$ cat config.mk
export PLATFORM = ihp-sg13g2
export DESIGN_NAME = hssl_rx_frame_decoder_flat
export DESIGN_NICKNAME = d
export VERILOG_FILES = /design/src/rtl/hssl_rx_frame_decoder_if.sv /design/src/rtl/hssl_rx_frame_decoder.sv /design/src/flat_wrapper.sv
export SDC_FILE = /design/constraint.sdc
export NUM_CORES = 2
export LEC_CHECK = 0
export BUFFER_PORTS_ARGS = -buffer_cell sg13g2_buf_2
export CAP_MARGIN = 20
export CORE_MARGIN = 35
export CORE_UTILIZATION = 43
export DETAILED_ROUTE_END_ITERATION = 10
export SLEW_MARGIN = 20
export SYNTH_ARGS = -nofsm -noshare
export SYNTH_HDL_FRONTEND = slang
export SYNTH_SLANG_ARGS = --single-unit
export TNS_END_PERCENT = 30
$ cat constraint.sdc
create_clock -name clk -period 1.8 [get_ports clk]
set_input_delay 0 -clock clk [delete_from_list [all_inputs] [get_ports clk]]
set_output_delay 0 -clock clk [all_outputs]
set_load 0.05 [all_outputs]
$ cat src/rtl/hssl_rx_frame_decoder_if.sv
// hssl_rx_frame_decoder_if
//   Bundles the GT receive word stream (decoded data plus per-byte flags) and
//   the downstream valid/ready payload stream of the HSSL RX frame decoder.
//   master : drives rx_* and rdy_in, observes dat_out/vld_out/last_out
//   slave  : the decoder side
interface hssl_rx_frame_decoder_if;
  logic [31:0] rx_data_in;
  logic [3:0]  rx_charisk_in;
  logic [3:0]  rx_disperr_in;
  logic [3:0]  rx_encerr_in;
  logic [31:0] dat_out;
  logic        vld_out;
  logic        last_out;
  logic        rdy_in;

  modport master (
    output rx_data_in, rx_charisk_in, rx_disperr_in, rx_encerr_in, rdy_in,
    input  dat_out, vld_out, last_out
  );

  modport slave (
    input  rx_data_in, rx_charisk_in, rx_disperr_in, rx_encerr_in, rdy_in,
    output dat_out, vld_out, last_out
  );
endinterface

$ cat src/rtl/hssl_rx_frame_decoder.sv
// hssl_rx_frame_decoder
//   HSSL receive user logic in the rx_usrclk2 domain. Registers the decoded GT
//   word stream, tracks link lock on K28.5 idles, extracts length-prefixed
//   frames (SOF = K28.1, length in byte 1) into a commit-on-complete FIFO and
//   presents only whole, error-free frames on a valid/ready stream.
// Ports:
//   clk            rx_usrclk2
//   reset_n        asynchronous active-low reset
//   bus            slave side: rx_data/charisk/disperr/encerr in,
//                  dat_out/vld_out/last_out out, rdy_in in
//   lock_out       link locked
//   rx_frames_out  delivered frame count   (HSSL_RX_STATS_EN, else 0)
//   rx_dropped_out dropped frame count     (HSSL_RX_STATS_EN, else 0)
//   rx_errors_out  code error word count   (HSSL_RX_STATS_EN, else 0)
// Optional build macro: HSSL_RX_STATS_EN enables the three counters.
module hssl_rx_frame_decoder #(
  parameter int SYNC_CNT = 16,
  parameter int ERR_THR  = 4,
  parameter int ERR_WIN  = 256,
  parameter int MAX_LEN  = 16,
  parameter int FIFO_AW  = 6
) (
  input  logic                   clk,
  input  logic                   reset_n,
  hssl_rx_frame_decoder_if.slave bus,
  output logic                   lock_out,
  output logic [15:0]            rx_frames_out,
  output logic [15:0]            rx_dropped_out,
  output logic [15:0]            rx_errors_out
);
  localparam int DEPTH = 1 << FIFO_AW;
  localparam int PW    = FIFO_AW + 1;
  localparam int SCW   = $clog2(SYNC_CNT + 1);
  localparam int WW    = $clog2(ERR_WIN + 1);
  localparam int ECW   = $clog2(ERR_THR + 1);

  typedef enum logic {LOS, LOCKED}  lock_st_t;
  typedef enum logic {F_IDLE, F_PAY} frm_st_t;

  // stage 1: input register
  logic [31:0] r_data;
  logic [3:0]  r_isk, r_derr, r_eerr;

  always_ff @(posedge clk or negedge reset_n) begin
    if (!reset_n) begin
      r_data <= '0; r_isk <= '0; r_derr <= '0; r_eerr <= '0;
    end else begin
      r_data <= bus.rx_data_in;
      r_isk  <= bus.rx_charisk_in;
      r_derr <= bus.rx_disperr_in;
      r_eerr <= bus.rx_encerr_in;
    end
  end

  // stage 2: classification. A code error overrides every other class.
  logic       w_err, w_bad, w_idle, w_sof, w_data;
  logic [7:0] w_len;
  assign w_err  = (|r_derr) | (|r_eerr);
  assign w_bad  = |r_isk[3:1];
  assign w_idle = !w_err && !w_bad && r_isk[0] && (r_data[7:0] == 8'hBC);
  assign w_sof  = !w_err && !w_bad && r_isk[0] && (r_data[7:0] == 8'h3C);
  assign w_data = !w_err && (r_isk == 4'b0000);
  assign w_len  = r_data[15:8];

  // lock FSM
  lock_st_t       r_lock_st, w_lock_nxt;
  logic [SCW-1:0] r_sync_cnt, w_sync_nxt;
  logic [WW-1:0]  r_win_cnt, w_win_nxt;
  logic [ECW-1:0] r_err_cnt, w_ecnt_nxt, w_ecnt_base;
  logic           w_locked, w_win_wrap;

  assign w_locked   = (r_lock_st == LOCKED);
  assign w_win_wrap = (r_win_cnt == WW'(ERR_WIN - 1));

  always_comb begin
    w_lock_nxt  = r_lock_st;
    w_sync_nxt  = r_sync_cnt;
    w_win_nxt   = r_win_cnt;
    w_ecnt_base = r_err_cnt;
    w_ecnt_nxt  = r_err_cnt;
    case (r_lock_st)
      LOS: begin
        w_win_nxt  = '0;
        w_ecnt_nxt = '0;
        if (!w_idle) w_sync_nxt = '0;
        else if (r_sync_cnt == SCW'(SYNC_CNT - 1)) begin
          w_lock_nxt = LOCKED;
          w_sync_nxt = '0;
        end else w_sync_nxt = r_sync_cnt + 1'b1;
      end
      LOCKED: begin
        // the wrapping word opens a fresh window and still counts in it
        w_win_nxt   = w_win_wrap ? '0 : r_win_cnt + 1'b1;
        w_ecnt_base = w_win_wrap ? '0 : r_err_cnt;
        w_ecnt_nxt  = w_err ? w_ecnt_base + 1'b1 : w_ecnt_base;
        if (w_ecnt_nxt == ECW'(ERR_THR)) begin
          w_lock_nxt = LOS;
          w_win_nxt  = '0;
          w_ecnt_nxt = '0;
        end
      end
      default: w_lock_nxt = LOS;
    endcase
  end

  always_ff @(posedge clk or negedge reset_n) begin
    if (!reset_n) begin
      r_lock_st <= LOS; r_sync_cnt <= '0; r_win_cnt <= '0; r_err_cnt <= '0;
    end else begin
      r_lock_st <= w_lock_nxt; r_sync_cnt <= w_sync_nxt;
      r_win_cnt <= w_win_nxt;  r_err_cnt  <= w_ecnt_nxt;
    end
  end

  assign lock_out = w_locked;

  // frame FSM; r_wps is the speculative write pointer, r_wpc the committed one
  frm_st_t       r_frm_st, w_frm_nxt;
  logic [7:0]    r_rem, w_rem_nxt;
  logic [PW-1:0] r_wps, r_wpc, r_rp, w_wps_nxt, w_wpc_nxt, w_free;
  logic          w_wr_en, w_wr_last, w_frame_done, w_drop;

  assign w_free = PW'(DEPTH) - (r_wps - r_rp);

  always_comb begin
    w_frm_nxt    = r_frm_st;
    w_rem_nxt    = r_rem;
    w_wps_nxt    = r_wps;
    w_wpc_nxt    = r_wpc;
    w_wr_en      = 1'b0;
    w_wr_last    = 1'b0;
    w_frame_done = 1'b0;
    w_drop       = 1'b0;
    case (r_frm_st)
      F_IDLE: if (w_locked && w_sof) begin
        if (w_len == 8'd0 || 32'(w_len) > MAX_LEN) w_drop = 1'b1;
        // reserve the whole frame up front so a write is never refused later
        else if (32'(w_free) < 32'(w_len))         w_drop = 1'b1;
        else begin
          w_frm_nxt = F_PAY;
          w_rem_nxt = w_len;
        end
      end
      F_PAY: if (w_locked && w_data) begin
        w_wr_en   = 1'b1;
        w_wr_last = (r_rem == 8'd1);
        w_wps_nxt = r_wps + 1'b1;
        w_rem_nxt = r_rem - 1'b1;
        if (w_wr_last) begin
          w_wpc_nxt    = r_wps + 1'b1;
          w_frame_done = 1'b1;
          w_frm_nxt    = F_IDLE;
        end
      end else begin
        // abort: rewind, and an aborting SOF is not re-parsed
        w_wps_nxt = r_wpc;
        w_drop    = 1'b1;
        w_frm_nxt = F_IDLE;
      end
      default: w_frm_nxt = F_IDLE;
    endcase
  end

  always_ff @(posedge clk or negedge reset_n) begin
    if (!reset_n) begin
      r_frm_st <= F_IDLE; r_rem <= '0; r_wps <= '0; r_wpc <= '0;
    end else begin
      r_frm_st <= w_frm_nxt; r_rem <= w_rem_nxt;
      r_wps    <= w_wps_nxt; r_wpc <= w_wpc_nxt;
    end
  end

  // FIFO storage {last, data}
  logic [32:0] r_mem [DEPTH];
  always_ff @(posedge clk) begin
    if (w_wr_en) r_mem[r_wps[FIFO_AW-1:0]] <= {w_wr_last, r_data};
  end

  // first-word-fall-through output register; only committed words are visible
  logic [31:0] r_dat;
  logic        r_vld, r_last;

  always_ff @(posedge clk or negedge reset_n) begin
    if (!reset_n) begin
      r_rp <= '0; r_vld <= 1'b0; r_dat <= '0; r_last <= 1'b0;
    end else if (!r_vld || bus.rdy_in) begin
      if (r_rp != r_wpc) begin
        {r_last, r_dat} <= r_mem[r_rp[FIFO_AW-1:0]];
        r_vld <= 1'b1;
        r_rp  <= r_rp + 1'b1;
      end else r_vld <= 1'b0;
    end
  end

  assign bus.dat_out  = r_dat;
  assign bus.vld_out  = r_vld;
  assign bus.last_out = r_last;

`ifdef HSSL_RX_STATS_EN
  logic [15:0] r_frames, r_drops, r_errs;
  always_ff @(posedge clk or negedge reset_n) begin
    if (!reset_n) begin
      r_frames <= '0; r_drops <= '0; r_errs <= '0;
    end else begin
      r_frames <= r_frames + {15'd0, w_frame_done};
      r_drops  <= r_drops  + {15'd0, w_drop};
      r_errs   <= r_errs   + {15'd0, w_err};
    end
  end
  assign rx_frames_out  = r_frames;
  assign rx_dropped_out = r_drops;
  assign rx_errors_out  = r_errs;
`else
  logic w_unused_stats;
  assign w_unused_stats = ^{w_frame_done, w_drop, w_err};
  assign rx_frames_out  = '0;
  assign rx_dropped_out = '0;
  assign rx_errors_out  = '0;
`endif
endmodule

$ cat src/flat_wrapper.sv
// flat-port wrapper written by rule: the top's interface ports become plain ports
module hssl_rx_frame_decoder_flat 
#(
  parameter int SYNC_CNT = 16,
  parameter int ERR_THR  = 4,
  parameter int ERR_WIN  = 256,
  parameter int MAX_LEN  = 16,
  parameter int FIFO_AW  = 6
)
  (clk, reset_n, lock_out, rx_frames_out, rx_dropped_out, rx_errors_out, bus_rx_data_in, bus_rx_charisk_in, bus_rx_disperr_in, bus_rx_encerr_in, bus_rdy_in, bus_dat_out, bus_vld_out, bus_last_out);
  hssl_rx_frame_decoder_if bus_i ();
  input  logic clk;
  input  logic reset_n;
  output logic lock_out;
  output logic [15:0] rx_frames_out;
  output logic [15:0] rx_dropped_out;
  output logic [15:0] rx_errors_out;
  input wire logic [$bits(bus_i.rx_data_in)-1:0] bus_rx_data_in;
  input wire logic [$bits(bus_i.rx_charisk_in)-1:0] bus_rx_charisk_in;
  input wire logic [$bits(bus_i.rx_disperr_in)-1:0] bus_rx_disperr_in;
  input wire logic [$bits(bus_i.rx_encerr_in)-1:0] bus_rx_encerr_in;
  input wire logic [$bits(bus_i.rdy_in)-1:0] bus_rdy_in;
  output wire logic [$bits(bus_i.dat_out)-1:0] bus_dat_out;
  output wire logic [$bits(bus_i.vld_out)-1:0] bus_vld_out;
  output wire logic [$bits(bus_i.last_out)-1:0] bus_last_out;
  assign bus_i.rx_data_in = bus_rx_data_in;
  assign bus_i.rx_charisk_in = bus_rx_charisk_in;
  assign bus_i.rx_disperr_in = bus_rx_disperr_in;
  assign bus_i.rx_encerr_in = bus_rx_encerr_in;
  assign bus_i.rdy_in = bus_rdy_in;
  assign bus_dat_out = bus_i.dat_out;
  assign bus_vld_out = bus_i.vld_out;
  assign bus_last_out = bus_i.last_out;
  hssl_rx_frame_decoder #(.SYNC_CNT(SYNC_CNT), .ERR_THR(ERR_THR), .ERR_WIN(ERR_WIN), .MAX_LEN(MAX_LEN), .FIFO_AW(FIFO_AW)) u_core (.clk(clk), .reset_n(reset_n), .bus(bus_i), .lock_out(lock_out), .rx_frames_out(rx_frames_out), .rx_dropped_out(rx_dropped_out), .rx_errors_out(rx_errors_out));
endmodule
# Word-level counts from Yosys, hierarchy flattened
# Memories as Yosys holds them, arrays and structs flattened. A register that Yosys moved wholly into a read port is not among the register bits.
# Cells that the tools add are included.
[word_totals] wordCells=92 output_inout_bits=83 mem_bits_rw=2112 memories=1 register_bits=93 in_bits=47
[classes] n_reduce_logical=21 n_bitwise=3 n_mux=32 addsub=8 n_lt_le_gt_ge=2 n_eq_ne=11
[mem_list] memory="u_core.r_mem" words=64 width=33 read_ports=1 rd_clocked_by_memory_dff=1 write_ports=1 line_no="hssl_rx_frame_decoder.sv:174" rtl="logic [32:0] r_mem [DEPTH];"
[op_table] op="8-bit 2-to-1 mux" count=4
[op_table] op="9-bit 2-to-1 mux" count=2
[op_table] op="9-bit one-hot mux with 2 select lines" count=1
[op_table] op="8-bit one-hot mux with 2 select lines" count=1
[op_table] op="1-bit 2-to-1 mux" count=15
[op_table] op="7-bit by 1-bit adder with 7-bit output (second input constant)" count=2
[op_table] op="5-bit 2-to-1 mux" count=2
[op_table] op="9-bit by 1-bit adder with 9-bit output (second input constant)" count=1
[op_table] op="9-bit by 8-bit equality test with 1-bit output (second input constant)" count=1
[op_table] op="3-bit 2-to-1 mux" count=3
[op_table] op="8-bit by 1-bit equality test with 1-bit output (second input constant)" count=1
[op_table] op="8-bit by 6-bit equality test with 1-bit output (second input constant)" count=1
[op_table] op="8-bit equality test (second input constant)" count=1
[op_table] op="8-bit by 5-bit greater-than comparator with 1-bit output (second input constant)" count=1
[op_table] op="8-bit logical NOT" count=1
[op_table] op="7-bit by 8-bit less-than comparator with 1-bit output" count=1
[op_table] op="4-bit OR reduction" count=2
[op_table] op="8-bit by 1-bit subtractor with 8-bit output (second input constant)" count=1
[op_table] op="1-bit logical AND" count=7
[op_table] op="7-bit 2-to-1 mux" count=1
[op_table] op="7-bit != test" count=1
[op_table] op="7-bit subtractor" count=1
[op_table] op="7-bit subtractor (first input constant)" count=1
[op_table] op="2-bit != test (second input constant)" count=3
[op_table] op="other kinds (16)" count=22

# Depth between registers and ports, before layout
[depth] ltp_word=9 ltp_mapped=17 depth_no_buf=10

# Worst setup path after synthesis
# Ideal clock, no wire load.
[synth_timing] path_kind="register -> register" startpoint="register u_core.r_eerr[2]" endpoint="memory u_core.r_mem[14][12]" path_buffers=8 t_required_ns=1.678 t_arrival_ns=1.732 synth_period_minus_slack_ns=1.854 path_stages_with_launch=18 setup_time_ns=0.122 path_slack_ns=-0.054 path_cell_list="dfrbpq_1 > nor4_2 > nand2_1 > buf_4 > or4_1 > buf_4 > or3_1 > buf_4 > nor2_2 > buf_8 > nand2_2 > buf_8 > or2_1 > buf_4 > nor2_2 > buf_8 > buf_8 > mux2_1"
[synth_between] elab_chain_cells=9
[synth_rtl] item="from (decl)" line_no="hssl_rx_frame_decoder.sv:42" rtl="logic [3:0] r_isk, r_derr, r_eerr;"
[synth_rtl] item="from (signal assigned)" line_no="hssl_rx_frame_decoder.sv:51" rtl="r_eerr <= bus.rx_encerr_in;"
[synth_rtl] item="4-bit OR reduction" line_no="hssl_rx_frame_decoder.sv:58" rtl="assign w_err = (|r_derr) | (|r_eerr);"
[synth_rtl] item="1-bit OR" line_no="hssl_rx_frame_decoder.sv:58"
[synth_rtl] item="1-bit logical NOT" line_no="hssl_rx_frame_decoder.sv:62" rtl="assign w_data = !w_err && (r_isk == 4'b0000);"
[synth_rtl] item="1-bit logical AND" line_no="hssl_rx_frame_decoder.sv:62"
[synth_rtl] item="1-bit logical AND" line_no="hssl_rx_frame_decoder.sv:144" rtl="F_PAY: if (w_locked && w_data) begin"
[synth_rtl] item="1-bit 2-to-1 mux" line_no="hssl_rx_frame_decoder.sv:144"
[synth_rtl] item="1-bit 2-to-1 mux" line_no="hssl_rx_frame_decoder.sv:134" rtl="case (r_frm_st)"
[synth_rtl] item="1-bit 2-to-1 mux" line_no="hssl_rx_frame_decoder.sv:176" rtl="if (w_wr_en) r_mem[r_wps[FIFO_AW-1:0]] <= {w_wr_last, r_data};"
[synth_rtl] item="1-bit 2-to-1 mux (not written as such)" line_no="hssl_rx_frame_decoder.sv:176"
[synth_rtl] item="to (decl)" line_no="hssl_rx_frame_decoder.sv:174"
# No other way between the ends.

# Worst setup path after layout
[layout_timing] startpoint="register u_core.r_eerr[2]" endpoint="memory u_core.r_mem[40][13]"
# The elaborated chain is that of the path after synthesis.

==> flow_summary_export.csv <==
group,metric,value,unit
run_status,status,"complete, but fails checks",
run_status,violations,"max-fanout violations, negative setup slack",
floorplanning,die_area,533200,µm²
synth,synth_cells,6510,
floorplanning,die_w,730.2,µm
routing,initialDrtViolationCount,2977,
setup_path,timing_worst_setup_path_type,"register to register",
sta,tightestPinTransition,489.8,ps
clock_tree,clock-sinks,2238,
layout,n_fill_cell,20570,
layout,regArea,109600,µm²
routing,dr.pass1.iters,5,
place,detailed_place_hpwl,314400,µm
floorplanning,std_cell_rows,173,
synth,synth-seq-cells,2238,
routing,wl_metal2,222500,µm
pwr,power.leakage,14170,nW
clock_tree,cts.clk_slew.worst_paths,20,ps
global_routing,gr-usage-all-layers,0.09764,
min_path,worstHoldPathCells,2,
routing,route.vias.total,60990,
sta,slew_violations,0,
routing,routed-wl-metal3,187400,µm
routing,remaining_drc_errors,0,
sta,setup_viol_count_final,2125,
pwr,ir_drop,16160,µV
sta,skew,15.26,ps
global_routing,first_global_vias,65530,
routing,avgRoutedWirePerCell,42.95,µm
floorplanning,num_io_pins,130,
sta,finalHoldViolCount,0,
place,io_buffers,81,
job,drv_cap,0,
routing,wl_metal4,9066,µm
place,place_congestion,0.4731,
synth,synth_comb_area_leader,"multiplexers",
setup_path,critPathRequiredTime,2150,ps
synth,synthSimpleGateAreaFrac,0.01874,
synth,synth_xor_xnor_area_share,0.002866,
layout,fin_nets,9763,
setup_path,end_kind,"register",
synth,synthMuxAreaShare,0.3296,
min_path,hold_class,"register to register",
sta,slew-limit-headroom,0.8047,
global_routing,grt_start_max_net_pins,17,
layout,multi_input_area,68700,µm²
synth,yosysUniqueCellTypes,37,
synth,yosysSeqAreaShare,0.5850,
routing,vias_per_cell,6.251,
sta,drv_fanout,2,
sta,max_freq,0.4673,GHz
sta,setup_slack,-340.1,ps
clock_tree,cts_made_buffers,361,
pwr,powerDensity,491.6,nW/µm²
clock_tree,clock_latency,470,ps
floorplanning,core_area,431600,µm²
clock_tree,clockRootBuffer,"buf_16",
routing,routed_wl,419000,µm
floorplanning,initial_core_util,0.4342,
pwr,totalPowerFinal,117.3,mW
setup_path,startpoint_type,"register",
synth,postSynthAreaPerCell,28.79,µm²
global_routing,grt_pass1_wl,588200,µm
place,dpl_cell_area,215200,µm²
layout,area.growth.synth_to_final,27.26,%
clock_tree,htreeDepth,6,
layout,final_cell_area,238500,µm²
floorplanning,die_y,730.2,µm
place,dp_slack,-539.6,ps
global_routing,grt_remaining_overflow,0,
clock_tree,tritoncts,"built",
sta,finalCritPeriodShare,1.189,
synth,synth_compound_area_frac,0.01413,
floorplanning,tapCellCount,0,
global_routing,antenna_found_initial,2,
synth,yosys_warnings,1,
setup_path,reg2regPathDepth,14,
setup_path,critPathMaxFanout,4,
sta,period_minus_slack,2140,ps
routing,ant_nets,0,
layout,drive_gt1_frac,0.1427,
clock_tree,ctsLongestPathBuffers,4,
synth,syn_area,187400,µm²
sta,grt_setup_unrepaired,"yes",
sta,fin_hold_ws,278.1,ps
setup_path,crit_arrival,2490,ps
[layout make-up]
type | instances | area share
diodes | 1 | 0.00002282
repair buffers | 1521 | 0.1096
inverters | 30 | 0.0006846
clock inverters | 1 | 0.00003043
flip-flops and latches | 2238 | 0.4597
tie cells | 2160 | 0.06572
clock buffers | 401 | 0.07626
multi-input cells | 3404 | 0.2880
[kinds of logic after synthesis]
family / after synthesis
muxes: 2648
and+or+nand+nor: 433
AOI/OAI and AO/OA: 286
DFF: 2238
buffers and inverters: 866
xor gates and xnor gates: 37
other: 2
[cell usage in the layout, fill, tap and decap left out, types with 3 or more instances in the layout]
master	n
xnor2_1	21
dlygate4sd3_1	91
a21oi_1	23
nor3_1	9
nor4_1	8
buf_16	616
buf_2	276
or2_1	3
and2_1	14
nand2b_1	13
mux2_1	1960
nor4_2	4
and2_2	11
a22oi_1	8
buf_4	128
nor2b_2	3
inv_1	30
mux4_1	688
nor2b_1	10
o21ai_1	247
xor2_1	16
buf_8	285
nand2_1	231
nand3_1	17
a221oi_1	6
tielo	48
nor2_1	34
nor3_2	7
dfrbpq_1	2236
buf_1	526
nor2_2	16
nand2_2	42
tiehi	2112
nand4_1	4
[flip-flops by register name, summed over array words and instances, names as in the netlist, 3 cells and up]
name                flops
u_core.r_rem            8
u_core.r_data          32
u_core.bus.dat_out     32
u_core.r_isk            4
u_core.r_sync_cnt       5
u_core.r_eerr           4
u_core.r_mem         2112
u_core.r_wpc            7
u_core.r_rp             7
u_core.r_wps            7
u_core.r_err_cnt        3
u_core.r_win_cnt        9
u_core.r_derr           4
[timing repair]
| action | 4_1_cts | 5_1_grt |
|---|---|---|
| setup buffers | 29 | 51 |
| hold buffers | 91 | 0 |
| endpoints found under the hold margin | 61 | 0 |
| gates resized for setup | 111 | 195 |
| setup endpoints to repair | 2154 | 2167 |
| pin swaps | 16 | 18 |
[synthesized netlist by cell type]
| library cell | count | share of area |
|---|---|---|
| o21ai_1 | 247 | 0.012 |
| buf_2 | 147 | 0.0071 |
| xnor2_1 | 21 | 0.0016 |
| nor3_2 | 1 | 0.000087 |
| or2_1 | 4 | 0.00019 |
| and3_1 | 2 | 0.00014 |
| and4_1 | 1 | 0.000077 |
| tielo | 1 | 0.000039 |
| a21o_1 | 2 | 0.00014 |
| nor2b_2 | 1 | 0.000068 |
| mux2_1 | 1960 | 0.19 |
| buf_8 | 84 | 0.011 |
| nand2_2 | 10 | 0.00058 |
| nand4_1 | 4 | 0.00023 |
| or3_1 | 2 | 0.00014 |
| buf_16 | 13 | 0.0031 |
| mux4_1 | 688 | 0.14 |
| nor2_1 | 43 | 0.0017 |
| a221oi_1 | 6 | 0.00046 |
| buf_4 | 128 | 0.0099 |
| a21oi_1 | 23 | 0.0011 |
| xor2_1 | 16 | 0.0012 |
| and2_1 | 25 | 0.0012 |
| nor4_2 | 4 | 0.00046 |
| inv_1 | 30 | 0.00087 |
| nor4_1 | 8 | 0.00046 |
| nand2b_1 | 13 | 0.00063 |
| nand2_1 | 263 | 0.010 |
| tiehi | 1 | 0.000039 |
| buf_1 | 464 | 0.018 |
| dfrbpq_1 | 2238 | 0.58 |
| a22oi_1 | 8 | 0.00046 |
| or4_1 | 1 | 0.000077 |
| nor2_2 | 7 | 0.00041 |
| nor3_1 | 15 | 0.00073 |
| nor2b_1 | 12 | 0.00058 |
| nand3_1 | 17 | 0.00082 |
[report_power, final]
part           switching [mW]  internal [mW]
sequential             0.0705           67.4
combinational            1.20          0.269
clock                    15.9           32.4
total                    17.2            100
[worst max-delay path: stages (launching register included)]
cell and delay (ps):
dfrbpq_1 170, nor4_2 160, nand2_2 80, or4_1 200
or3_1 220, buf_8 110, nor2_2 110, buf_2 150
nand2_2 110, buf_4 110, nor2_2 90, buf_2 130
buf_8 100, buf_2 110, mux2_1 170
[worst paths after layout]
check                                        to                 start  slack (ps)
max                        u_core.r_mem[40][13]      u_core.r_eerr[2]        -340
min                        u_core.r_sync_cnt[4]  u_core.r_sync_cnt[4]         280
max reg2reg                u_core.r_mem[40][13]      u_core.r_eerr[2]        -340
min reg2reg                u_core.r_sync_cnt[4]  u_core.r_sync_cnt[4]         280
max in group asynchronous      u_core.r_eerr[0]               reset_n         720
min in group asynchronous      u_core.r_data[8]               reset_n         540
[per-stage QoR]
step                setup TNS (ps)    util  instances
finish                     -411390  0.5526       9756
global route               -598700  0.5526       9755
CTS                        -405180  0.5470       9709
detailed placement         -497330  0.4985       9188
global placement           -556110  0.4985       9188
floorplan                    -6427       -       8668
[metal layers]
metal	share of wire	track usage	vias up
Metal1	-	-	30690
Metal2	0.53	0.2329	29370
Metal3	0.45	0.1610	923
Metal4	0.022	0.002947	8
Metal5	0.000024	0	-
No activity file was read; power rests on OpenSTA's default activity.
